This design was run with modified .lib files in place of the original ASAP7 PDK's. Gate delays, capacitances and power were changed (see the excerpt below), so these are not the results of the original ASAP7. The PDK's .lef, .gds and wire RC files are unchanged.

**src/rtl/axi_csr_bank.sv**
```systemverilog
// axi_csr_bank: AXI4 slave register bank with bursts, strobes and RO masking.
// Define AXI_CSR_BANK_WRAP_EN to accept WRAP bursts of length 2/4/8/16.
module axi_csr_bank #(
   parameter int DATA_W = 32,
   parameter int ADDR_W = 5,
   parameter int ID_W = 5,
   parameter logic [2**(ADDR_W-$clog2(DATA_W/8))-1:0] RO_MASK = '0,
   parameter logic [DATA_W-1:0] RST_VAL = '0
) (
   input  logic s_aclk,
   input  logic s_areset,
   input  logic [ADDR_W-1:0] s_axi_awaddr,
   input  logic [ID_W-1:0] s_axi_awid,
   input  logic [7:0] s_axi_awlen,
   input  logic [2:0] s_axi_awsize,
   input  logic [1:0] s_axi_awburst,
   input  logic s_axi_awvalid,
   output logic s_axi_awready,
   input  logic [DATA_W-1:0] s_axi_wdata,
   input  logic [DATA_W/8-1:0] s_axi_wstrb,
   input  logic s_axi_wlast,
   input  logic s_axi_wvalid,
   output logic s_axi_wready,
   output logic [ID_W-1:0] s_axi_bid,
   output logic [1:0] s_axi_bresp,
   output logic s_axi_bvalid,
   input  logic s_axi_bready,
   input  logic [ADDR_W-1:0] s_axi_araddr,
   input  logic [ID_W-1:0] s_axi_arid,
   input  logic [7:0] s_axi_arlen,
   input  logic [2:0] s_axi_arsize,
   input  logic [1:0] s_axi_arburst,
   input  logic s_axi_arvalid,
   output logic s_axi_arready,
   output logic [DATA_W-1:0] s_axi_rdata,
   output logic [ID_W-1:0] s_axi_rid,
   output logic [1:0] s_axi_rresp,
   output logic s_axi_rlast,
   output logic s_axi_rvalid,
   input  logic s_axi_rready,
   output logic [2**(ADDR_W-$clog2(DATA_W/8))*DATA_W-1:0] csr_q,
   output logic [2**(ADDR_W-$clog2(DATA_W/8))-1:0] csr_wr_pulse
);
   localparam int OFF_W = $clog2(DATA_W / 8);
   localparam int IDX_W = ADDR_W - OFF_W;
   localparam int NUM_REGS = 2 ** IDX_W;
   localparam int IXW = IDX_W + 9;
   localparam logic [IXW-1:0] LIMIT = IXW'(NUM_REGS);
   localparam logic [2:0] SIZE_OK = 3'(OFF_W);
`ifdef AXI_CSR_BANK_WRAP_EN
   localparam logic WRAP_EN = 1'b1;
`else
   localparam logic WRAP_EN = 1'b0;
`endif

   typedef enum logic [1:0] {W_IDLE, W_DATA, W_RESP} w_state_t;
   typedef enum logic {R_IDLE, R_DATA} r_state_t;

   function automatic logic burst_bad(input logic [1:0] burst,
                                      input logic [7:0] len,
                                      input logic [2:0] size);
      logic len_ok, wrap_bad;
      len_ok = (len == 8'd1) || (len == 8'd3) || (len == 8'd7) || (len == 8'd15);
      unique case (burst)
         2'b00, 2'b01: wrap_bad = 1'b0;
         2'b10: wrap_bad = !WRAP_EN || !len_ok;
         default: wrap_bad = 1'b1;
      endcase
      return (size != SIZE_OK) | wrap_bad;
   endfunction

   // WRAP keeps the upper index bits and wraps the low len bits
   function automatic logic [IXW-1:0] next_idx(input logic [IXW-1:0] idx,
                                               input logic [1:0] burst,
                                               input logic [7:0] len);
      logic [IXW-1:0] m;
      m = IXW'(len);
      unique case (burst)
         2'b00: next_idx = idx;
         2'b10: next_idx = (idx & ~m) | ((idx + IXW'(1)) & m);
         default: next_idx = idx + IXW'(1);
      endcase
   endfunction

   logic [NUM_REGS-1:0][DATA_W-1:0] regs;
   assign csr_q = regs;

   w_state_t w_state;
   logic [IXW-1:0] w_idx;
   logic [7:0] w_len, w_cnt;
   logic [1:0] w_burst;
   logic w_bad, w_err, w_fire, w_oor, w_beat_err;

   assign w_fire = s_axi_wvalid & s_axi_wready;
   assign w_oor = w_idx >= LIMIT;
   assign w_beat_err = w_bad | w_oor | (!w_oor && RO_MASK[w_idx[IDX_W-1:0]]);

   always_ff @(posedge s_aclk or posedge s_areset) begin
      if (s_areset) begin
         w_state <= W_IDLE;
         s_axi_awready <= 1'b1;
         s_axi_wready <= 1'b0;
         s_axi_bvalid <= 1'b0;
         s_axi_bresp <= 2'b00;
         s_axi_bid <= '0;
         w_idx <= '0;
         w_len <= '0;
         w_cnt <= '0;
         w_burst <= '0;
         w_bad <= 1'b0;
         w_err <= 1'b0;
      end else begin
         unique case (w_state)
            W_IDLE: if (s_axi_awvalid) begin
               w_state <= W_DATA;
               s_axi_awready <= 1'b0;
               s_axi_wready <= 1'b1;
               w_idx <= IXW'(s_axi_awaddr[ADDR_W-1:OFF_W]);
               w_len <= s_axi_awlen;
               w_burst <= s_axi_awburst;
               w_cnt <= '0;
               w_err <= 1'b0;
               w_bad <= burst_bad(s_axi_awburst, s_axi_awlen, s_axi_awsize);
               s_axi_bid <= s_axi_awid;
            end
            W_DATA: if (w_fire) begin
               w_idx <= next_idx(w_idx, w_burst, w_len);
               w_cnt <= w_cnt + 8'd1;
               w_err <= w_err | w_beat_err;
               if (w_cnt == w_len) begin
                  w_state <= W_RESP;
                  s_axi_wready <= 1'b0;
                  s_axi_bvalid <= 1'b1;
                  s_axi_bresp <= (w_err | w_beat_err | !s_axi_wlast) ? 2'b10 : 2'b00;
               end
            end
            W_RESP: if (s_axi_bready) begin
               w_state <= W_IDLE;
               s_axi_bvalid <= 1'b0;
               s_axi_awready <= 1'b1;
            end
            default: w_state <= W_IDLE;
         endcase
      end
   end

   always_ff @(posedge s_aclk or posedge s_areset) begin
      if (s_areset) begin
         regs <= {NUM_REGS{RST_VAL}};
         csr_wr_pulse <= '0;
      end else begin
         csr_wr_pulse <= '0;
         if (w_fire && !w_beat_err) begin
            for (int b = 0; b < DATA_W / 8; b++)
               if (s_axi_wstrb[b])
                  regs[w_idx[IDX_W-1:0]][b*8 +: 8] <= s_axi_wdata[b*8 +: 8];
            csr_wr_pulse[w_idx[IDX_W-1:0]] <= |s_axi_wstrb;
         end
      end
   end

   r_state_t r_state;
   logic [IXW-1:0] r_idx, ld_idx;
   logic [7:0] r_len, r_cnt;
   logic [1:0] r_burst;
   logic r_bad, ld_bad, ld_err;

   // Index and error of the beat loaded at this edge
   always_comb begin
      ld_idx = next_idx(r_idx, r_burst, r_len);
      ld_bad = r_bad;
      if (r_state == R_IDLE) begin
         ld_idx = IXW'(s_axi_araddr[ADDR_W-1:OFF_W]);
         ld_bad = burst_bad(s_axi_arburst, s_axi_arlen, s_axi_arsize);
      end
      ld_err = ld_bad | (ld_idx >= LIMIT);
   end

   always_ff @(posedge s_aclk or posedge s_areset) begin
      if (s_areset) begin
         r_state <= R_IDLE;
         s_axi_arready <= 1'b1;
         s_axi_rvalid <= 1'b0;
         s_axi_rlast <= 1'b0;
         s_axi_rresp <= 2'b00;
         s_axi_rdata <= '0;
         s_axi_rid <= '0;
         r_idx <= '0;
         r_len <= '0;
         r_cnt <= '0;
         r_burst <= '0;
         r_bad <= 1'b0;
      end else begin
         unique case (r_state)
            R_IDLE: if (s_axi_arvalid) begin
               r_state <= R_DATA;
               s_axi_arready <= 1'b0;
               r_idx <= ld_idx;
               r_len <= s_axi_arlen;
               r_burst <= s_axi_arburst;
               r_bad <= ld_bad;
               r_cnt <= '0;
               s_axi_rid <= s_axi_arid;
               s_axi_rvalid <= 1'b1;
               s_axi_rdata <= ld_err ? '0 : regs[ld_idx[IDX_W-1:0]];
               s_axi_rresp <= ld_err ? 2'b10 : 2'b00;
               s_axi_rlast <= (s_axi_arlen == 8'd0);
            end
            R_DATA: if (s_axi_rready) begin
               if (s_axi_rlast) begin
                  r_state <= R_IDLE;
                  s_axi_rvalid <= 1'b0;
                  s_axi_arready <= 1'b1;
               end else begin
                  r_idx <= ld_idx;
                  r_cnt <= r_cnt + 8'd1;
                  s_axi_rdata <= ld_err ? '0 : regs[ld_idx[IDX_W-1:0]];
                  s_axi_rresp <= ld_err ? 2'b10 : 2'b00;
                  s_axi_rlast <= (r_cnt + 8'd1 == r_len);
               end
            end
            default: r_state <= R_IDLE;
         endcase
      end
   end
endmodule

```
**config.mk**
```make
export PLATFORM = asap7
export DESIGN_NAME = axi_csr_bank
export DESIGN_NICKNAME = d
export VERILOG_FILES = /design/src/rtl/axi_csr_bank.sv
export SDC_FILE = /design/constraint.sdc
export NUM_CORES = 1
export LEC_CHECK = 0
export ABC_AREA = 0
export BUFFER_PORTS_ARGS = -buffer_cell BUFx2_ASAP7_75t_R
export CORE_MARGIN = 1.2
export CORE_UTILIZATION = 52
export CORNER = WC
export DETAILED_ROUTE_END_ITERATION = 10
export GPL_TIMING_DRIVEN = 0
export PLACE_DENSITY = 0.79
export SYNTH_ARGS = -nofsm -noshare
export SYNTH_HDL_FRONTEND = slang
export SYNTH_SLANG_ARGS = --single-unit
export WC_NLDM_LIB_FILES = /design/modified/asap7sc7p5t_AO_RVT_SS_nldm_211120.lib /design/modified/asap7sc7p5t_INVBUF_RVT_SS_nldm_220122.lib /design/modified/asap7sc7p5t_OA_RVT_SS_nldm_211120.lib /design/modified/asap7sc7p5t_SIMPLE_RVT_SS_nldm_211120.lib /design/modified/asap7sc7p5t_SEQ_RVT_SS_nldm_220123.lib
```
**constraint.sdc**
```tcl
# times in ps, capacitances in fF
create_clock -name s_aclk -period 3180 [get_ports s_aclk]
set_clock_uncertainty 10 [all_clocks]
set_input_delay 477 -clock s_aclk [delete_from_list [all_inputs] [get_ports s_aclk]]
set_output_delay 477 -clock s_aclk [all_outputs]
set_load 2 [all_outputs]
```
**asap7_excerpts/config.mk**
```make
# Excerpt of asap7/config.mk
# A value set with ?= is a default, which the design's own settings replace.
export DONT_USE_CELLS          = *x1p*_ASAP7* *xp*_ASAP7*
export DONT_USE_CELLS          += SDF* ICG*
export IO_PLACER_H             ?= M4
export IO_PLACER_V             ?= M5
export MIN_ROUTING_LAYER       ?= M2
export MIN_CLK_ROUTING_LAYER   ?= M4
export MAX_ROUTING_LAYER       ?= M7
```
**asap7_excerpts/tech.lef**
```lef
# Excerpt of asap7/lef/asap7_tech_1x_201209.lef
LAYER M1
  TYPE ROUTING ;
  DIRECTION VERTICAL ;
  PITCH 0.036 ;
  WIDTH 0.018 ;
END M1
LAYER M2
  TYPE ROUTING ;
  DIRECTION HORIZONTAL ;
  WIDTH 0.018 ;
  PITCH 0.045 0.036 ;
END M2
LAYER M3
  TYPE ROUTING ;
  DIRECTION VERTICAL ;
  PITCH 0.036 ;
  WIDTH 0.018 ;
END M3
LAYER M4
  TYPE ROUTING ;
  DIRECTION HORIZONTAL ;
  PITCH 0.048 ;
  WIDTH 0.024 ;
END M4
LAYER M5
  TYPE ROUTING ;
  DIRECTION VERTICAL ;
  PITCH 0.048 ;
  WIDTH 0.024 ;
END M5
LAYER M6
  TYPE ROUTING ;
  DIRECTION HORIZONTAL ;
  PITCH 0.064 ;
  WIDTH 0.032 ;
END M6
LAYER M7
  TYPE ROUTING ;
  DIRECTION VERTICAL ;
  PITCH 0.064 ;
  WIDTH 0.032 ;
  TYPE ROUTING ;
  DIRECTION VERTICAL ;
END M7
# Excerpt of asap7/lef/asap7sc7p5t_28_R_1x_220121a.lef
SITE asap7sc7p5t
  CLASS CORE ;
  SIZE 0.054 BY 0.270 ;
END asap7sc7p5t
```
**asap7_excerpts/setRC.tcl**
```tcl
# Excerpt of asap7/setRC.tcl
# Resistance in kohm and capacitance in fF, per um of wire. Final timing uses extracted values instead.
set_layer_rc -layer M2 -resistance 4.62311E-02 -capacitance 1.84542E-01
set_layer_rc -layer M3 -resistance 3.63251E-02 -capacitance 1.53955E-01
set_layer_rc -layer M4 -resistance 2.03083E-02 -capacitance 1.89434E-01
set_layer_rc -layer M5 -resistance 1.93005E-02 -capacitance 1.71593E-01
set_layer_rc -layer M6 -resistance 1.18619E-02 -capacitance 1.76146E-01
set_layer_rc -layer M7 -resistance 1.25311E-02 -capacitance 1.47030E-01
set_wire_rc -signal -resistance 3.23151E-02 -capacitance 1.73323E-01
set_wire_rc -clock -resistance 5.13971E-02 -capacitance 1.44549E-01
```
**asap7_excerpts/modified/cells.lib**
```liberty
/* Modified .lib (not the original ASAP7 values) */
/* An excerpt, not the whole library; the values are the modified ones that the flow read. It holds,
   for a selection of cell families, the type with the most total area after synthesis of the first
   run. It also covers part of the worst setup path after synthesis of the first run. Some of that
   path's arcs have their delay table, with only the index points near the path's slews and loads.
   Of an arc's conditions, only those that set its delay on the path are kept. The other tables are
   samples, cut to their first index points. All files have the units and conditions of the first.
   Other cells, attributes and tables are omitted. */
/* /design/modified/asap7sc7p5t_AO_RVT_SS_nldm_211120.lib (modified) */
library (asap7sc7p5t_AO_RVT_SS_nldm_211120) {
  delay_model : table_lookup;
  capacitive_load_unit (1,ff);
  leakage_power_unit : "1pW";
  time_unit : "1ps";
  voltage_unit : "1V";
  nom_voltage : 0.63;
  lu_table_template (delay_template_7x7_x1) {
    variable_1 : input_net_transition;
    variable_2 : total_output_net_capacitance;
  }
  power_lut_template (power_template_7x7_x1) {
    variable_1 : input_transition_time;
    variable_2 : total_output_net_capacitance;
  }
  cell (AO21x1_ASAP7_75t_R) {
    area : 0.08748;
    leakage_power () {
      value : 1180.72;
    }
    pin (Y) {
      direction : output;
      function : "(A1 * A2) + (B)";
      internal_power () {
        related_pin : "B";
        when : "(!A1 * !A2)";
        rise_power (power_template_7x7_x1) {
          index_1 ("5, 10");
          index_2 ("0.72, 1.44");
          values ( \
            "0.0652282, 0.067368", \
            "0.0633388, 0.0655614" \
          );
        }
      }
    }
    pin (A1) {
      direction : input;
      capacitance : 0.370444;
    }
    pin (A2) {
      direction : input;
      capacitance : 0.380341;
    }
    pin (B) {
      direction : input;
      capacitance : 0.380982;
    }
  }
  cell (AO32x1_ASAP7_75t_R) {
    area : 0.11664;
    pin (Y) {
      direction : output;
      function : "(A1 * A2 * A3) + (B1 * B2)";
      timing () {
        related_pin : "B2";
        timing_sense : positive_unate;
        timing_type : combinational;
        when : "(A1 * A2 * !A3 * B1)";
        cell_fall (delay_template_7x7_x1) {
          index_1 ("20, 40");
          index_2 ("0.72, 1.44");
          values ( \
            "40.5006, 45.0649", \
            "46.1141, 50.6571" \
          );
        }
      }
    }
    pin (A1) {
      direction : input;
      capacitance : 0.336224;
    }
    pin (A2) {
      direction : input;
      capacitance : 0.275655;
    }
    pin (A3) {
      direction : input;
      capacitance : 0.310431;
    }
    pin (B1) {
      direction : input;
      capacitance : 0.299082;
    }
    pin (B2) {
      direction : input;
      capacitance : 0.268628;
    }
  }
}
/* /design/modified/asap7sc7p5t_INVBUF_RVT_SS_nldm_220122.lib (modified) */
library (asap7sc7p5t_INVBUF_RVT_SS_nldm_211120) {
  lu_table_template (delay_template_7x7_x1) {
    variable_1 : input_net_transition;
    variable_2 : total_output_net_capacitance;
  }
  cell (BUFx2_ASAP7_75t_R) {
    area : 0.0729;
    leakage_power () {
      value : 1452.14;
    }
    pin (Y) {
      direction : output;
      function : "A";
      timing () {
        related_pin : "A";
        timing_sense : positive_unate;
        timing_type : combinational;
        cell_fall (delay_template_7x7_x1) {
          index_1 ("10, 20");
          index_2 ("2.88, 5.76");
          values ( \
            "43.827, 54.0319", \
            "48.513, 58.7043" \
          );
        }
      }
    }
    pin (A) {
      direction : input;
      capacitance : 0.45585;
    }
  }
  cell (INVx1_ASAP7_75t_R) {
    area : 0.04374;
    leakage_power () {
      value : 770.802;
    }
    pin (Y) {
      direction : output;
      function : "!A";
      timing () {
        related_pin : "A";
        timing_sense : negative_unate;
        timing_type : combinational;
        cell_rise (delay_template_7x7_x1) {
          index_1 ("5, 10, 20");
          index_2 ("0.72, 1.44, 2.88");
          values ( \
            "14.0098, 20.6189, 33.669", \
            "16.5048, 23.1594, 36.2245", \
            "21.4461, 28.2406, 41.335" \
          );
        }
      }
    }
    pin (A) {
      direction : input;
      capacitance : 0.532465;
    }
  }
}
/* /design/modified/asap7sc7p5t_OA_RVT_SS_nldm_211120.lib (modified) */
library (asap7sc7p5t_OA_RVT_SS_nldm_211120) {
  lu_table_template (delay_template_7x7_x1) {
    variable_1 : input_net_transition;
    variable_2 : total_output_net_capacitance;
  }
  power_lut_template (power_template_7x7_x1) {
    variable_1 : input_transition_time;
    variable_2 : total_output_net_capacitance;
  }
  cell (OA21x2_ASAP7_75t_R) {
    area : 0.10206;
    leakage_power () {
      value : 2271.07;
    }
    pin (Y) {
      direction : output;
      function : "(A1 * B) + (A2 * B)";
      timing () {
        related_pin : "A1";
        timing_sense : positive_unate;
        timing_type : combinational;
        cell_rise (delay_template_7x7_x1) {
          index_1 ("5, 10, 20");
          index_2 ("1.44, 2.88");
          values ( \
            "31.7072, 37.7995", \
            "33.3148, 39.4155", \
            "36.9397, 43.0114" \
          );
        }
      }
      internal_power () {
        related_pin : "B";
        when : "(!A1 * A2)";
        rise_power (power_template_7x7_x1) {
          index_1 ("5, 10, 20");
          index_2 ("1.44, 2.88");
          values ( \
            "0.132148, 0.137953", \
            "0.130299, 0.1359", \
            "0.127176, 0.132248" \
          );
        }
      }
    }
    pin (A1) {
      direction : input;
      capacitance : 0.502745;
    }
    pin (A2) {
      direction : input;
      capacitance : 0.532066;
    }
    pin (B) {
      direction : input;
      capacitance : 0.520976;
    }
  }
}
/* /design/modified/asap7sc7p5t_SIMPLE_RVT_SS_nldm_211120.lib (modified) */
library (asap7sc7p5t_SIMPLE_RVT_SS_nldm_211120) {
  lu_table_template (delay_template_7x7_x1) {
    variable_1 : input_net_transition;
    variable_2 : total_output_net_capacitance;
  }
  cell (AND2x2_ASAP7_75t_R) {
    area : 0.08748;
    pin (Y) {
      direction : output;
      function : "(A * B)";
      timing () {
        related_pin : "B";
        timing_sense : positive_unate;
        timing_type : combinational;
        cell_rise (delay_template_7x7_x1) {
          index_1 ("10, 20");
          index_2 ("1.44, 2.88, 5.76");
          values ( \
            "34.385, 40.9762, 52.5532", \
            "38.1204, 44.6935, 56.311" \
          );
        }
      }
    }
    pin (A) {
      direction : input;
      capacitance : 0.290872;
    }
    pin (B) {
      direction : input;
      capacitance : 0.318752;
    }
  }
  cell (AND3x1_ASAP7_75t_R) {
    area : 0.08748;
    leakage_power () {
      value : 1718.89;
    }
    pin (Y) {
      direction : output;
      function : "(A * B * C)";
    }
    pin (A) {
      direction : input;
      capacitance : 0.356634;
    }
    pin (B) {
      direction : input;
      capacitance : 0.332236;
    }
    pin (C) {
      direction : input;
      capacitance : 0.331723;
    }
  }
  cell (NAND2x1_ASAP7_75t_R) {
    area : 0.08748;
    leakage_power () {
      value : 1611.44;
    }
    pin (Y) {
      direction : output;
      function : "(!A) + (!B)";
      timing () {
        related_pin : "B";
        timing_sense : negative_unate;
        timing_type : combinational;
        cell_fall (delay_template_7x7_x1) {
          index_1 ("5, 10, 20");
          index_2 ("1.44, 2.88");
          values ( \
            "13.4016, 20.4241", \
            "15.1681, 22.0957", \
            "18.8801, 25.8032" \
          );
        }
      }
    }
    pin (A) {
      direction : input;
      capacitance : 0.610433;
    }
    pin (B) {
      direction : input;
      capacitance : 0.610133;
    }
  }
  cell (NOR2x1_ASAP7_75t_R) {
    area : 0.08748;
    leakage_power () {
      value : 1501.31;
    }
    pin (Y) {
      direction : output;
      function : "(!A * !B)";
      timing () {
        related_pin : "A";
        timing_sense : negative_unate;
        timing_type : combinational;
        cell_rise (delay_template_7x7_x1) {
          index_1 ("5, 10, 20");
          index_2 ("0.72, 1.44, 2.88");
          values ( \
            "10.598, 14.132, 21.1231", \
            "11.8384, 15.3987, 22.4184", \
            "13.9857, 17.5726, 24.635" \
          );
        }
      }
    }
    pin (A) {
      direction : input;
      capacitance : 0.911999;
    }
    pin (B) {
      direction : input;
      capacitance : 0.926984;
    }
  }
  cell (OR3x1_ASAP7_75t_R) {
    area : 0.08748;
    leakage_power () {
      value : 1225.77;
    }
    pin (Y) {
      direction : output;
      function : "(A) + (B) + (C)";
    }
    pin (A) {
      direction : input;
      capacitance : 0.510736;
    }
    pin (B) {
      direction : input;
      capacitance : 0.47514;
    }
    pin (C) {
      direction : input;
      capacitance : 0.475624;
    }
  }
  cell (OR4x1_ASAP7_75t_R) {
    area : 0.10206;
    pin (Y) {
      direction : output;
      function : "(A) + (B) + (C) + (D)";
      timing () {
        related_pin : "C";
        timing_sense : positive_unate;
        timing_type : combinational;
        cell_fall (delay_template_7x7_x1) {
          index_1 ("10, 20");
          index_2 ("0.72, 1.44");
          values ( \
            "44.3287, 49.2538", \
            "45.7865, 50.7059" \
          );
        }
      }
    }
    pin (A) {
      direction : input;
      capacitance : 0.515209;
    }
    pin (B) {
      direction : input;
      capacitance : 0.474188;
    }
    pin (C) {
      direction : input;
      capacitance : 0.470443;
    }
    pin (D) {
      direction : input;
      capacitance : 0.4882;
    }
  }
  cell (TIEHIx1_ASAP7_75t_R) {
    area : 0.04374;
    leakage_power () {
      value : 1.61378;
    }
    pin (H) {
      direction : output;
      function : "1";
    }
  }
  cell (XNOR2x2_ASAP7_75t_R) {
    area : 0.16038;
    leakage_power () {
      value : 4460.75;
    }
    pin (Y) {
      direction : output;
      function : "(A * B) + (!A * !B)";
    }
    pin (A) {
      direction : input;
      capacitance : 0.712731;
    }
    pin (B) {
      direction : input;
      capacitance : 0.678445;
    }
  }
  cell (XOR2x2_ASAP7_75t_R) {
    area : 0.16038;
    pin (Y) {
      direction : output;
      function : "(A * !B) + (!A * B)";
      timing () {
        related_pin : "B";
        timing_sense : negative_unate;
        timing_type : combinational;
        when : "A";
        cell_rise (delay_template_7x7_x1) {
          index_1 ("5, 10, 20");
          index_2 ("1.44, 2.88");
          values ( \
            "50.4522, 56.7235", \
            "52.2499, 58.5269", \
            "55.9563, 62.2385" \
          );
        }
      }
    }
    pin (A) {
      direction : input;
      capacitance : 0.669331;
    }
    pin (B) {
      direction : input;
      capacitance : 0.711913;
    }
  }
}
/* /design/modified/asap7sc7p5t_SEQ_RVT_SS_nldm_220123.lib (modified) */
library (asap7sc7p5t_SEQ_RVT_SS_nldm_220123) {
  lu_table_template (delay_template_7x7) {
    variable_1 : input_net_transition;
    variable_2 : total_output_net_capacitance;
  }
  power_lut_template (passive_power_template_7x1) {
    variable_1 : input_transition_time;
  }
  cell (DFFASRHQNx1_ASAP7_75t_R) {
    area : 0.37908;
    leakage_power () {
      value : 5085.58;
    }
    pin (QN) {
      direction : output;
      function : "IQN";
      timing () {
        related_pin : "CLK";
        timing_sense : non_unate;
        timing_type : rising_edge;
        cell_rise (delay_template_7x7) {
          index_1 ("5, 10");
          index_2 ("0.72, 1.44");
          values ( \
            "82.9522, 91.8961", \
            "84.9784, 93.9385" \
          );
        }
      }
    }
    pin (CLK) {
      direction : input;
      capacitance : 0.351525;
      internal_power () {
        when : "(!D * !RESETN * !SETN * !QN)";
        rise_power (passive_power_template_7x1) {
          index_1 ("5, 10, 20");
          values ( \
            "0.2059, 0.204375, 0.20196" \
          );
        }
      }
    }
    pin (D) {
      direction : input;
      capacitance : 0.427527;
    }
    pin (RESETN) {
      direction : input;
      capacitance : 0.57026;
    }
    pin (SETN) {
      direction : input;
      capacitance : 0.831392;
    }
    ff (IQN,IQNN) {
      clear : "!SETN";
      clocked_on : "CLK";
      next_state : "!D";
      preset : "!RESETN";
    }
  }
}
```
(results with the modified .lib)
Cells and area after synthesis of the first run, for the excerpt's cell types
- instances and area (cell ; number ; area (um^2)):
    DFFASRHQNx1 ; 380 ; 144.050
    OA21x2 ; 245 ; 25.005
    AO21x1 ; 208 ; 18.196
    INVx1 ; 348 ; 15.222
    BUFx2 ; 208 ; 15.163
    NAND2x1 ; 123 ; 10.760
    NOR2x1 ; 75 ; 6.561
    XNOR2x2 ; 26 ; 4.170
    AND3x1 ; 36 ; 3.149
    OR3x1 ; 35 ; 3.062
    XOR2x2 ; 11 ; 1.764
    AND2x2 ; 20 ; 1.750
    OR4x1 ; 16 ; 1.633
    AO32x1 ; 5 ; 0.583
    TIEHIx1 ; 1 ; 0.044
    other types (25) ; 525 ; 66.878
    total ; 2262 ; 317.990

Slew, load and delay along the worst setup path after synthesis of the first run
No wires, ideal clock.
- path kind: input to register
- input arrival: 477.0 ps
- arcs (cell ; arc ; transitions ; input transition (ps) ; fanout ; output load (fF) ; arc delay (ps)):
    NAND2x1 ; B -> Y ; rise -> fall ; 0.0 ; 4 ; 1.57 ; 12.3
    OR2x2 ; B -> Y ; fall -> fall ; 32.2 ; 1 ; 0.46 ; 30.5
    BUFx2 ; A -> Y ; fall -> fall ; 11.3 ; 9 ; 3.60 ; 47.0
    AO32x1 ; B2 -> Y ; fall -> fall ; 32.6 ; 1 ; 0.46 ; 42.4
    BUFx2 ; A -> Y ; fall -> fall ; 14.0 ; 9 ; 5.57 ; 55.2
    OR2x2 ; A -> Y ; fall -> fall ; 44.6 ; 4 ; 2.32 ; 37.8
    OR4x1 ; C -> Y ; fall -> fall ; 17.5 ; 1 ; 0.71 ; 45.3
    XOR2x2 ; B -> Y ; fall -> rise ; 18.2 ; 1 ; 0.32 ; 50.4
    AND2x2 ; B -> Y ; rise -> rise ; 13.5 ; 1 ; 0.43 ; 31.1
- arrival time: 828.8 ps
- required time: 3132.3 ps
- slack: 2303.4 ps

(results with the modified .lib)
==> flow_summary_export.csv, run 1 <==
group,metric,value,unit
die,core-area,606.3,um^2
die,start_util,0.5244,
routing,via_count,25500,
critical_path,end_kind,"output pin",
clock_network,cts_inserted_buffers,23,
timing,tns,0,ps
synthesis,synth_top_area_frac,0.4530,
layout,synthToLayoutAreaGrowth,19.83,%
global_route,grt_use_m2,0.3325,
routing,wl_m3,4551,um
routing,vias_per_cell,7.791,
layout,fin_nets,3165,
status,status,"finished clean",
critical_path,r2r_cells,9,
placed_design,portBuffers,399,
layout,layout-drive-gt1-share,0.3924,
worst_hold_path,worstHoldStart,"s_axi_rdata[16]$_DFFE_PP0P_",
die,dieArea,735.9,um^2
global_route,grt_pass1_vias,22800,
critical_path,r2r-start,"r_state$_DFF_PP0_",
synthesis,yosys.area.top_type,"DFFASRHQNx1",
die,die_width,27.13,um
critical_path,required,2693,ps
critical_path,worstSetupPathType,"reg2out",
timing,slew_violations,0,
placed_design,gp_congestion,0.6300,
synthesis,syn_avg_cell_area,0.1406,um^2
global_route,grtUsageTotal,0.1466,
job,cap_violations,0,
power,total_leakage_power,4.247,uW
timing,period_share,0.2829,
critical_path,cp_top_family,"flip-flops",
layout,final_cell_mix,"610 x BUFx2, 380 x DFFASRHQNx1, 380 x TIEHIx1",
routing,wire_per_inst,2.830,um
power,p_per_area,1588,mW/mm^2
clock_network,root_buffer,"BUFx8",
layout,final_area,381.0,um^2
power,total_power,605.0,uW
critical_path,crit_arrival,413,ps
clock_network,postCtsHoldBufs,0,
routing,drt_first_iter_violations,610,
synthesis,netlist_instances,2262,
routing,wirelength,9262,um
placed_design,place_hpwl,7293,um
critical_path,r2r_slack,2494,ps
die,die_h,27.13,um
timing,rsz0062_at_grt,"no",
power,peakVddDrop,0.6286,mV
synthesis,syn_area,318.0,um^2
synthesis,netlist_top_cells_area,"DFFASRHQNx1 45%, OA21x2 7.9%, AO21x1 5.7%",
global_route,grt.m4_usage,0.05181,
timing,tightest_slew,148.9,ps
timing,max_freq,1111,MHz
global_route,grt_first_pass_wirelength,13480,um
clock_network,cts_setup_buffers,0,
synthesis,yosys_warnings,1,
timing,final-hold-violation-count,0,
clock_network,clk_pin_slew,29,ps
critical_path,cp_max_fo,3,
layout,final_common_cell,"BUFx2",
global_route,grt_overflow_total,0,
layout,fillers,3226,
timing,slew_headroom,0.5347,
routing,ant_nets,0,
clock_network,htreeDepth,1,
critical_path,path_cells,"INVx1, BUFx2",
placed_design,placed_area,372.0,um^2
die,num_rows,91,
routing,drcViolationCount,0,
critical_path,slowest_delay,123,ps
global_route,busiest_layer,"M2",
worst_hold_path,min_path_type,"reg2reg",
synthesis,ys_types,40,
critical_path,critPathLaunchType,"flop",
worst_hold_path,min_path_cells,1,
critical_path,critPathBufInv,2,
clock_network,cts_resized,0,
timing,finalSetupViolCount,0,
clock_network,cts_sinks,380,
routing,dr.pass1.iters,4,
synthesis,ys_seq_elements,380,
global_route,grt_start_max_net_pins,50,
synthesis,synth-seq-area-share,0.4530,
clock_network,cts_buffer_depth,3,
layout,insertedDiodeCount,0,
critical_path,reg2reg_to,"s_axi_rdata[14]$_DFFE_PP0P_",
routing,wl_m2,2867,um
die,boundaryPins,406,
critical_path,cpMaxStageDelayCell,"DFFASRHQNx1",
clock_network,clk_latency,183,ps
clock_network,cts_tree,"built",
worst_hold_path,hold_end,"s_axi_rdata[16]$_DFFE_PP0P_",
routing,wl_m4,1524,um
global_route,m3_usage,0.3045,
timing,finalCriticalPeriod,899.7,ps
-- worst register-to-register path, stage delays in order, from the launching register on --
cell	delay (ps)
DFFASRHQNx1	127
INVx2	65
AND3x1	60
BUFx2	58
OR2x2	31
BUFx2	59
NAND2x1	49
BUFx2	86
OA22x2	68
OAI22x1	25
-- flip-flops by register name, indices dropped and copies added (netlist names), 2 cells and up --
signal        cells
s_axi_rdata      32
csr_q           256
r_cnt             8
w_cnt             8
r_len             8
w_burst           2
r_burst           2
s_axi_bid         5
s_axi_rid         5
r_idx            12
csr_wr_pulse      8
w_state           2
w_len             8
w_idx            12
-- kinds of logic after synthesis --
| kind of cell | share of synthesized area |
|---|---|
| AO/OA/AOI/OAI | 0.3095 |
| buffers and inverters | 0.1164 |
| flip-flops | 0.4530 |
| AND/OR/NAND/NOR | 0.1011 |
| XOR/XNOR | 0.01976 |
| other | 0.0002751 |
-- how the worst max path moves through the flow --
stage	cells after the start	end	startpoint
2_1_floorplan	1	s_axi_arready$_DFFE_PP1P_	s_areset
3_3_place_gp	2	s_axi_arready$_DFFE_PP1P_	s_areset
4_1_cts	2	s_axi_wready	s_axi_wready$_DFFE_PP0P_
3_5_place_dp	9	s_axi_rdata[14]$_DFFE_PP0P_	s_axi_rready
6_report	2	csr_q[94]	csr_q[94]$_DFFE_PP0P_
5_1_grt	2	s_axi_wready	s_axi_wready$_DFFE_PP0P_
-- power breakdown --
| group | leakage [uW] | internal [uW] | switching, uW | total, uW |
|---|---|---|---|---|
| Combinational | 2.94 | 165 | 178 | 347 |
| Clock | 0.151 | 56.2 | 36.2 | 92.6 |
| Sequential | 1.16 | 138 | 26.3 | 166 |
-- cells in the mapped netlist (all sizes together) --
| library cell | number |
|---|---|
| OA211 | 130 |
| XNOR2 | 28 |
| OAI22 | 32 |
| OR4 | 16 |
| AOI21 | 134 |
| NAND2 | 125 |
| OA21 | 245 |
| DFFASRHQN | 380 |
| AOI22 | 1 |
| AO22 | 1 |
| AO221 | 2 |
| AOI211 | 65 |
| TIELO | 1 |
| OA22 | 33 |
| AND3 | 36 |
| AND2 | 21 |
| OR3 | 35 |
| INV | 349 |
| TIEHI | 1 |
| XOR2 | 11 |
| AO32 | 5 |
| NOR2 | 78 |
| OR2 | 30 |
| BUF | 260 |
| NOR3 | 1 |
| OAI21 | 19 |
| OR5 | 9 |
| AND4 | 5 |
| AO21 | 208 |
| OA31 | 1 |
-- cell type report --
type,instances,area (um^2),share of cell area
Tap cell,182,5.307,0.01393
Buffer,260,21.72,0.05701
Multi-Input combinational cell,1271,136.8,0.3591
Inverter,349,15.35,0.04029
Timing Repair Buffer,408,31.97,0.08391
Clock buffer,30,8.121,0.02131
Sequential cell,380,144.1,0.3780
Clock inverter,11,0.9623,0.002525
Tie cell,382,16.71,0.04385
-- stage by stage --
step	setup slack (ps)	utilization	instances	hold WS (ps)
floorplan	1340	-	2642	75.68
global placement	820.9	0.6086	3223	79.14
CTS	2270	0.6284	3273	79.74
finish	2280	0.6284	3273	78.72
global route	2259	0.6284	3273	82.41
detailed placement	2198	0.6135	3232	79.17
-- per-layer routing --
metal	share of wire	up-vias
M7	0	-
M3	0.49	2334
M5	0.034	4
M4	0.16	324
M1	-	8723
M6	0.00043	0
M2	0.31	14120
(Power assumes the default switching activity.)
==> run 2, diff against run 1 <==
ABC_AREA = 1   (was 0)
CORE_UTILIZATION = 58   (was 52)
PLACE_DENSITY = 0.82   (was 0.79)
clock period = 880 ps   (was 3180 ps; I/O delays follow)
(results with the modified .lib)
==> run 2 against run 1 <==
Effect of this change: sequential power rose to 3.2 times the previous value; critical path type is now reg2reg; largest power group unchanged; flip-flop and latch count did not move; highest routed layer unchanged; utilization rose by 6.3 points.
==> flow_summary_export.csv, run 2 <==
group,metric,value,unit
timing,tns,0,ps
synthesis,syn_area,364.6,um^2
worst_hold_path,min_path_cells,3,
placed_design,portBuffers,391,
critical_path,r2r-start,"w_idx[1]$_DFFE_PP0P_",
timing,max_freq,1540,MHz
timing,slew_violations,0,
routing,wirelength,10150,um
timing,finalSetupViolCount,0,
clock_network,cts_inserted_buffers,24,
routing,via_count,28410,
critical_path,r2r_cells,9,
synthesis,ys_types,41,
clock_network,cts_setup_buffers,0,
layout,insertedDiodeCount,0,
synthesis,syn_avg_cell_area,0.1331,um^2
critical_path,slowest_delay,120,ps
synthesis,ys_top_cells_by_count,"520 x AOI21x1, 405 x INVx1, 380 x DFFASRHQNx1",
routing,dr.pass1.iters,4,
power,total_power,2251,uW
placed_design,place_hpwl,7940,um
clock_network,root_buffer,"BUFx8",
global_route,grt_start_max_net_pins,91,
synthesis,netlist_top_cells_area,"DFFASRHQNx1 40%, AOI21x1 17%, NOR2x1 8.2%",
timing,rsz0062_at_grt,"no",
synthesis,synth-seq-area-share,0.3951,
clock_network,clk_latency,186,ps
layout,largest_reg_flops,256,
routing,wl_m3,5071,um
worst_hold_path,hold_end,"w_bad$_DFFE_PP0P_",
die,core-area,621.1,um^2
clock_network,cts_tree,"built",
synthesis,yosys_most_used_dff,"DFFASRHQNx1",
critical_path,r2r_slack,230,ps
global_route,grt_first_pass_wirelength,15070,um
synthesis,synth_most_common_cell,"AOI21x1",
status,status,"finished clean",
layout,final_cell_mix,"645 x BUFx2, 520 x AOI21x1, 404 x INVx1",
layout,final_common_cell,"BUFx2",
timing,final-hold-violation-count,0,
critical_path,worstSetupPathType,"reg2reg",
timing,tightest_slew,212.1,ps
synthesis,synthArstFlopShare,1.000,
clock_network,postCtsHoldBufs,27,
critical_path,critPathLaunchType,"flop",
routing,ant_nets,0,
timing,period_share,0.7381,
critical_path,end_kind,"flop",
die,die_h,27.47,um
critical_path,path_cells,"INVx2, NAND2x1, NOR2x1, INVx2, NOR2x1, NAND2x2, BUFx3, AO21x1, BUFx2",
layout,fin_nets,3663,
global_route,grtUsageTotal,0.1582,
die,num_rows,92,
critical_path,crit_arrival,777,ps
clock_network,cts_sinks,380,
timing,slew_headroom,0.3372,
routing,drt_first_iter_violations,511,
worst_hold_path,worstHoldStart,"s_axi_awsize[0]",
routing,wl_m4,1491,um
clock_network,clk_pin_slew,29,ps
synthesis,netlist_instances,2739,
worst_hold_path,min_path_type,"in2reg",
die,dieArea,754.7,um^2
synthesis,ys_seq_elements,380,
clock_network,htreeDepth,1,
die,start_util,0.5870,
power,p_per_area,5242,mW/mm^2
timing,finalCriticalPeriod,649.6,ps
routing,vias_per_cell,7.525,
placed_design,gp_congestion,0.6277,
global_route,grt_overflow_total,0,
synthesis,synth_top_area_frac,0.3951,
clock_network,cts_resized,0,
critical_path,reg2reg_to,"csr_q[221]$_DFFE_PP0P_",
synthesis,yosys_warnings,1,
routing,drcViolationCount,0,
clock_network,cts_buffer_depth,3,
layout,synthToLayoutAreaGrowth,17.76,%
job,cap_violations,0,
synthesis,yosys.area.top_type,"DFFASRHQNx1",
critical_path,cp_max_fo,10,
routing,wire_per_inst,2.688,um
power,peakVddDrop,3.342,mV
die,die_width,27.47,um
power,total_leakage_power,4.367,uW
critical_path,required,1007,ps
global_route,grt_pass1_vias,25900,
critical_path,cpMaxStageDelayCell,"DFFASRHQNx1",
routing,wl_m2,3124,um
layout,layout-drive-gt1-share,0.2565,
die,boundaryPins,406,
==> run 2: changes by cell type in the layout (fill, tap and decap cells not counted), sizes merged, moves of 40 or more <==
cell,previous run,this run
AO21,208,117
AOI21,134,520
AOI211,65,129
BUF,698,738
INV,360,462
NAND2,125,233
NOR2,78,347
OA21,245,14
OA211,130,2
OAI21,19,83
==> run 2: power by group <==
part,internal [uW],switching (uW)
sequential,456,82.0
clock,220,133
combinational,536,819
total,1210,1030
==> run 2: area by class of cell <==
type,count,area (um^2)
Clock buffer,34,8.865
Sequential cell,380,144.1
Buffer,276,22.88
Clock inverter,10,1.050
Fill cell,3230,191.7
Tap cell,184,5.365
Timing Repair Buffer,428,32.66
Inverter,453,20.83
Tie cell,382,16.71
Multi-Input combinational cell,1628,176.9
==> run 2: worst max-delay path: cells and delay by family, from the launching register on <==
family | cells | cell delay (ps)
buf+inv | 4 | 197
simple gates | 4 | 237
compound gates | 1 | 31
flops | 1 | 120
==> run 2: worst max path at each step <==
| stage | slack (ps) | startpoint | depth (start not counted) | end |
|---|---|---|---|---|
| after floorplan | 56 | s_areset | 1 | s_axi_arready$_DFFE_PP1P_ |
| after global placement | -263 | s_areset | 2 | s_axi_arready$_DFFE_PP1P_ |
| after detailed placement | 260 | w_idx[1]$_DFFE_PP0P_ | 9 | csr_q[217]$_DFFE_PP0P_ |
| after CTS | 238 | w_idx[1]$_DFFE_PP0P_ | 9 | csr_q[221]$_DFFE_PP0P_ |
| after global routing | 211 | w_idx[1]$_DFFE_PP0P_ | 9 | csr_q[222]$_DFFE_PP0P_ |
| final | 230 | w_idx[1]$_DFFE_PP0P_ | 9 | csr_q[221]$_DFFE_PP0P_ |
==> run 2: routing by layer <==
metal,share of wire,GRT usage,up-vias
M6,0.0014,0,0
M4,0.15,0.04217,369
M3,0.50,0.3315,2581
M5,0.044,0.03946,6
M2,0.31,0.3604,15540
M1,-,-,9915
M7,0,0,-
==> run 2: stage by stage <==
step                area, um^2  utilization  instances  hold WS (ps)  setup WS, ps
finish                   429.3       0.6913       3775         8.166         230.4
CTS                      428.9       0.6906       3769        0.5678         238.4
floorplan                381.3            -       3119         76.98         55.51
global route             429.3       0.6913       3775        0.2824         211.3
detailed placement       417.0       0.6714       3698         82.09         259.6
global placement         415.1       0.6684       3694         79.84        -263.0
==> run 2: cells by family (layout without fill, tap and decap cells) <==
group / Yosys count / in the layout / synth area share
AND/OR/NAND/NOR: 736 / 736 / 0.1864
AO/OA/AOI/OAI: 879 / 879 / 0.2932
XOR/XNOR: 13 / 13 / 0.005719
buffers and inverters: 729 / 1201 / 0.1194
flip-flops: 380 / 380 / 0.3951
other: 2 / 382 / 0.0002399
==> run 3, diff against run 2 <==
ABC_AREA = 0   (was 1)
CORE_UTILIZATION = 52   (was 58)
PLACE_DENSITY = 0.79   (was 0.82)
clock period = 570 ps   (was 880 ps; I/O delays follow)
(results with the modified .lib)
==> run 3 against run 2 <==
Effect of this change: the flow now finishes with violations (setup timing); via count is 7.7% lower; total power rose by 53%; wire length decreased by 6.7%; sequential share of layout area is 3.0 points higher; utilization fell by 4.2 points; sequential power is 70% higher; fmax up 5.3%; die area down 2.5%; global-route usage down 0.73 points.
==> flow_summary_export.csv, run 3 (same netlist as run 1, synthesis figures left out) <==
group,metric,value,unit
status,status,"finished with violations",
status,violations,"setup timing",
die,die_width,27.13,um
placed_design,place_ws,-93.42,ps
routing,vias_per_cell,7.646,
critical_path,end_kind,"flop",
layout,final_cell_mix,"702 x BUFx2, 380 x DFFASRHQNx1, 380 x TIEHIx1",
clock_network,htreeDepth,1,
routing,dr.pass1.iters,4,
routing,wirelength,9466,um
critical_path,cp_max_fo,10,
die,num_rows,91,
routing,wire_per_inst,2.759,um
placed_design,place_hpwl,7247,um
power,peakVddDrop,3.501,mV
job,cap_violations,0,
layout,register_area,144.1,um^2
worst_hold_path,min_path_type,"in2reg",
critical_path,critPathLaunchType,"flop",
layout,layout-drive-gt1-share,0.4235,
die,core-area,606.3,um^2
power,p_per_area,8739,mW/mm^2
die,boundaryPins,406,
placed_design,portBuffers,399,
global_route,grt_first_pass_wirelength,13930,um
timing,finalCriticalPeriod,616.8,ps
global_route,grt_pass1_vias,23590,
global_route,grt_start_max_net_pins,93,
global_route,grt_overflow_total,0,
timing,tightest_slew,221.9,ps
die,dieArea,735.9,um^2
routing,drcViolationCount,0,
routing,highest_layer,"M6",
layout,synthToLayoutAreaGrowth,23.87,%
layout,final_common_cell,"BUFx2",
clock_network,clk_pin_slew,30,ps
critical_path,crit_arrival,731,ps
layout,multi_input_area,136.9,um^2
timing,slew_violations,0,
layout,insertedDiodeCount,0,
critical_path,required,685,ps
clock_network,clk_latency,179,ps
clock_network,cts_inserted_buffers,23,
die,start_util,0.5244,
timing,rsz0062_at_grt,"yes",
clock_network,root_buffer,"BUFx8",
layout,fillers,3115,
layout,fin_nets,3323,
routing,ant_nets,0,
timing,final-hold-violation-count,0,
clock_network,cts_buffer_depth,3,
global_route,grtUsageTotal,0.1509,
clock_network,cts_tree,"built",
clock_network,cts_sinks,380,
timing,finalSetupViolCount,32,
routing,via_count,26230,
critical_path,r2r_slack,-47,ps
routing,drt_first_iter_violations,622,
timing,period_share,1.082,
routing,wl_m3,4663,um
timing,tns,-1168,ps
placed_design,gp_congestion,0.6269,
power,total_leakage_power,4.407,uW
critical_path,worstSetupPathType,"reg2reg",
layout,largest_reg_flops,256,
timing,fin_ws,-46.77,ps
timing,max_freq,1621,MHz
routing,wl_m2,2963,um
die,die_h,27.13,um
routing,wl_m4,1537,um
timing,slew_headroom,0.3067,
run 3: layout make-up:
class                           instances  area share
Sequential cell                       380      0.3657
Inverter                              349     0.03994
Buffer                                248     0.05615
Tie cell                              382     0.04242
Clock inverter                         10    0.001925
Tap cell                              182     0.01347
Clock buffer                           31     0.02010
Multi-Input combinational cell       1271      0.3477
Timing Repair Buffer                  578      0.1126
run 3: path summary, 6_finish.rpt:
kind | end | startpoint | cells past startpoint
worst max register to register | s_axi_rdata[6]$_DFFE_PP0P_ | r_burst[0]$_DFFE_PP0P_ | 10
worst max-delay path | s_axi_rdata[6]$_DFFE_PP0P_ | r_burst[0]$_DFFE_PP0P_ | 10
min in group asynchronous | csr_q[177]$_DFFE_PP0P_ | s_areset | 4
max in group asynchronous | s_axi_arready$_DFFE_PP1P_ | s_areset | 7
worst min register to register | s_axi_rdata[6]$_DFFE_PP0P_ | s_axi_rdata[6]$_DFFE_PP0P_ | 1
worst min-delay path | w_burst[0]$_DFFE_PP0P_ | s_axi_awburst[0] | 4
run 3: where the power goes:
part	switching [uW]	leakage, uW	internal, uW	total, uW
Clock	195	0.142	302	497
Sequential	144	1.16	773	918
Combinational	1020	3.11	1000	2030
Total	1360	4.41	2080	3440
run 3: metrics by stage:
| step | area (um^2) | utilization | hold WS (ps) | power [uW] | cells |
|---|---|---|---|---|---|
| floorplan | 334.7 | - | 75.68 | 2316 | 2642 |
| global placement | 369.1 | 0.6087 | 79.20 | 2799 | 3223 |
| CTS | 393.3 | 0.6487 | 0.2359 | 3410 | 3429 |
| detailed placement | 371.1 | 0.6121 | 79.31 | 2830 | 3227 |
| global route | 393.9 | 0.6496 | 2.398 | 3547 | 3431 |
| finish | 393.9 | 0.6496 | 5.166 | 3442 | 3431 |
run 3: critical path, stage by stage, from the launching register on:
cell and delay [ps]:
DFFASRHQNx1 114, BUFx6f 57, OA21x2 34, XNOR2x1 49, BUFx6f 59, BUFx3 61
OA211x2 62, AOI211x1 25, AOI21x1 17, OA22x2 46, OAI22x1 23
run 3: per-layer routing:
layer  track usage  up-vias
M7               0        -
M6               0        0
M5         0.02765        2
M4         0.05087      303
M3          0.3152     2513
M2          0.3447    14370
M1               -     9040
run 3: what timing repair did:
item | in CTS | in global routing
cloned | 4 | 0
hold buffers | 146 | 4
gates resized for setup | 79 | 26
endpoints found under the hold margin | 337 | 7
setup buffers | 20 | 1
pin swaps | 3 | 1
endpoints found under the setup margin | 302 | 131
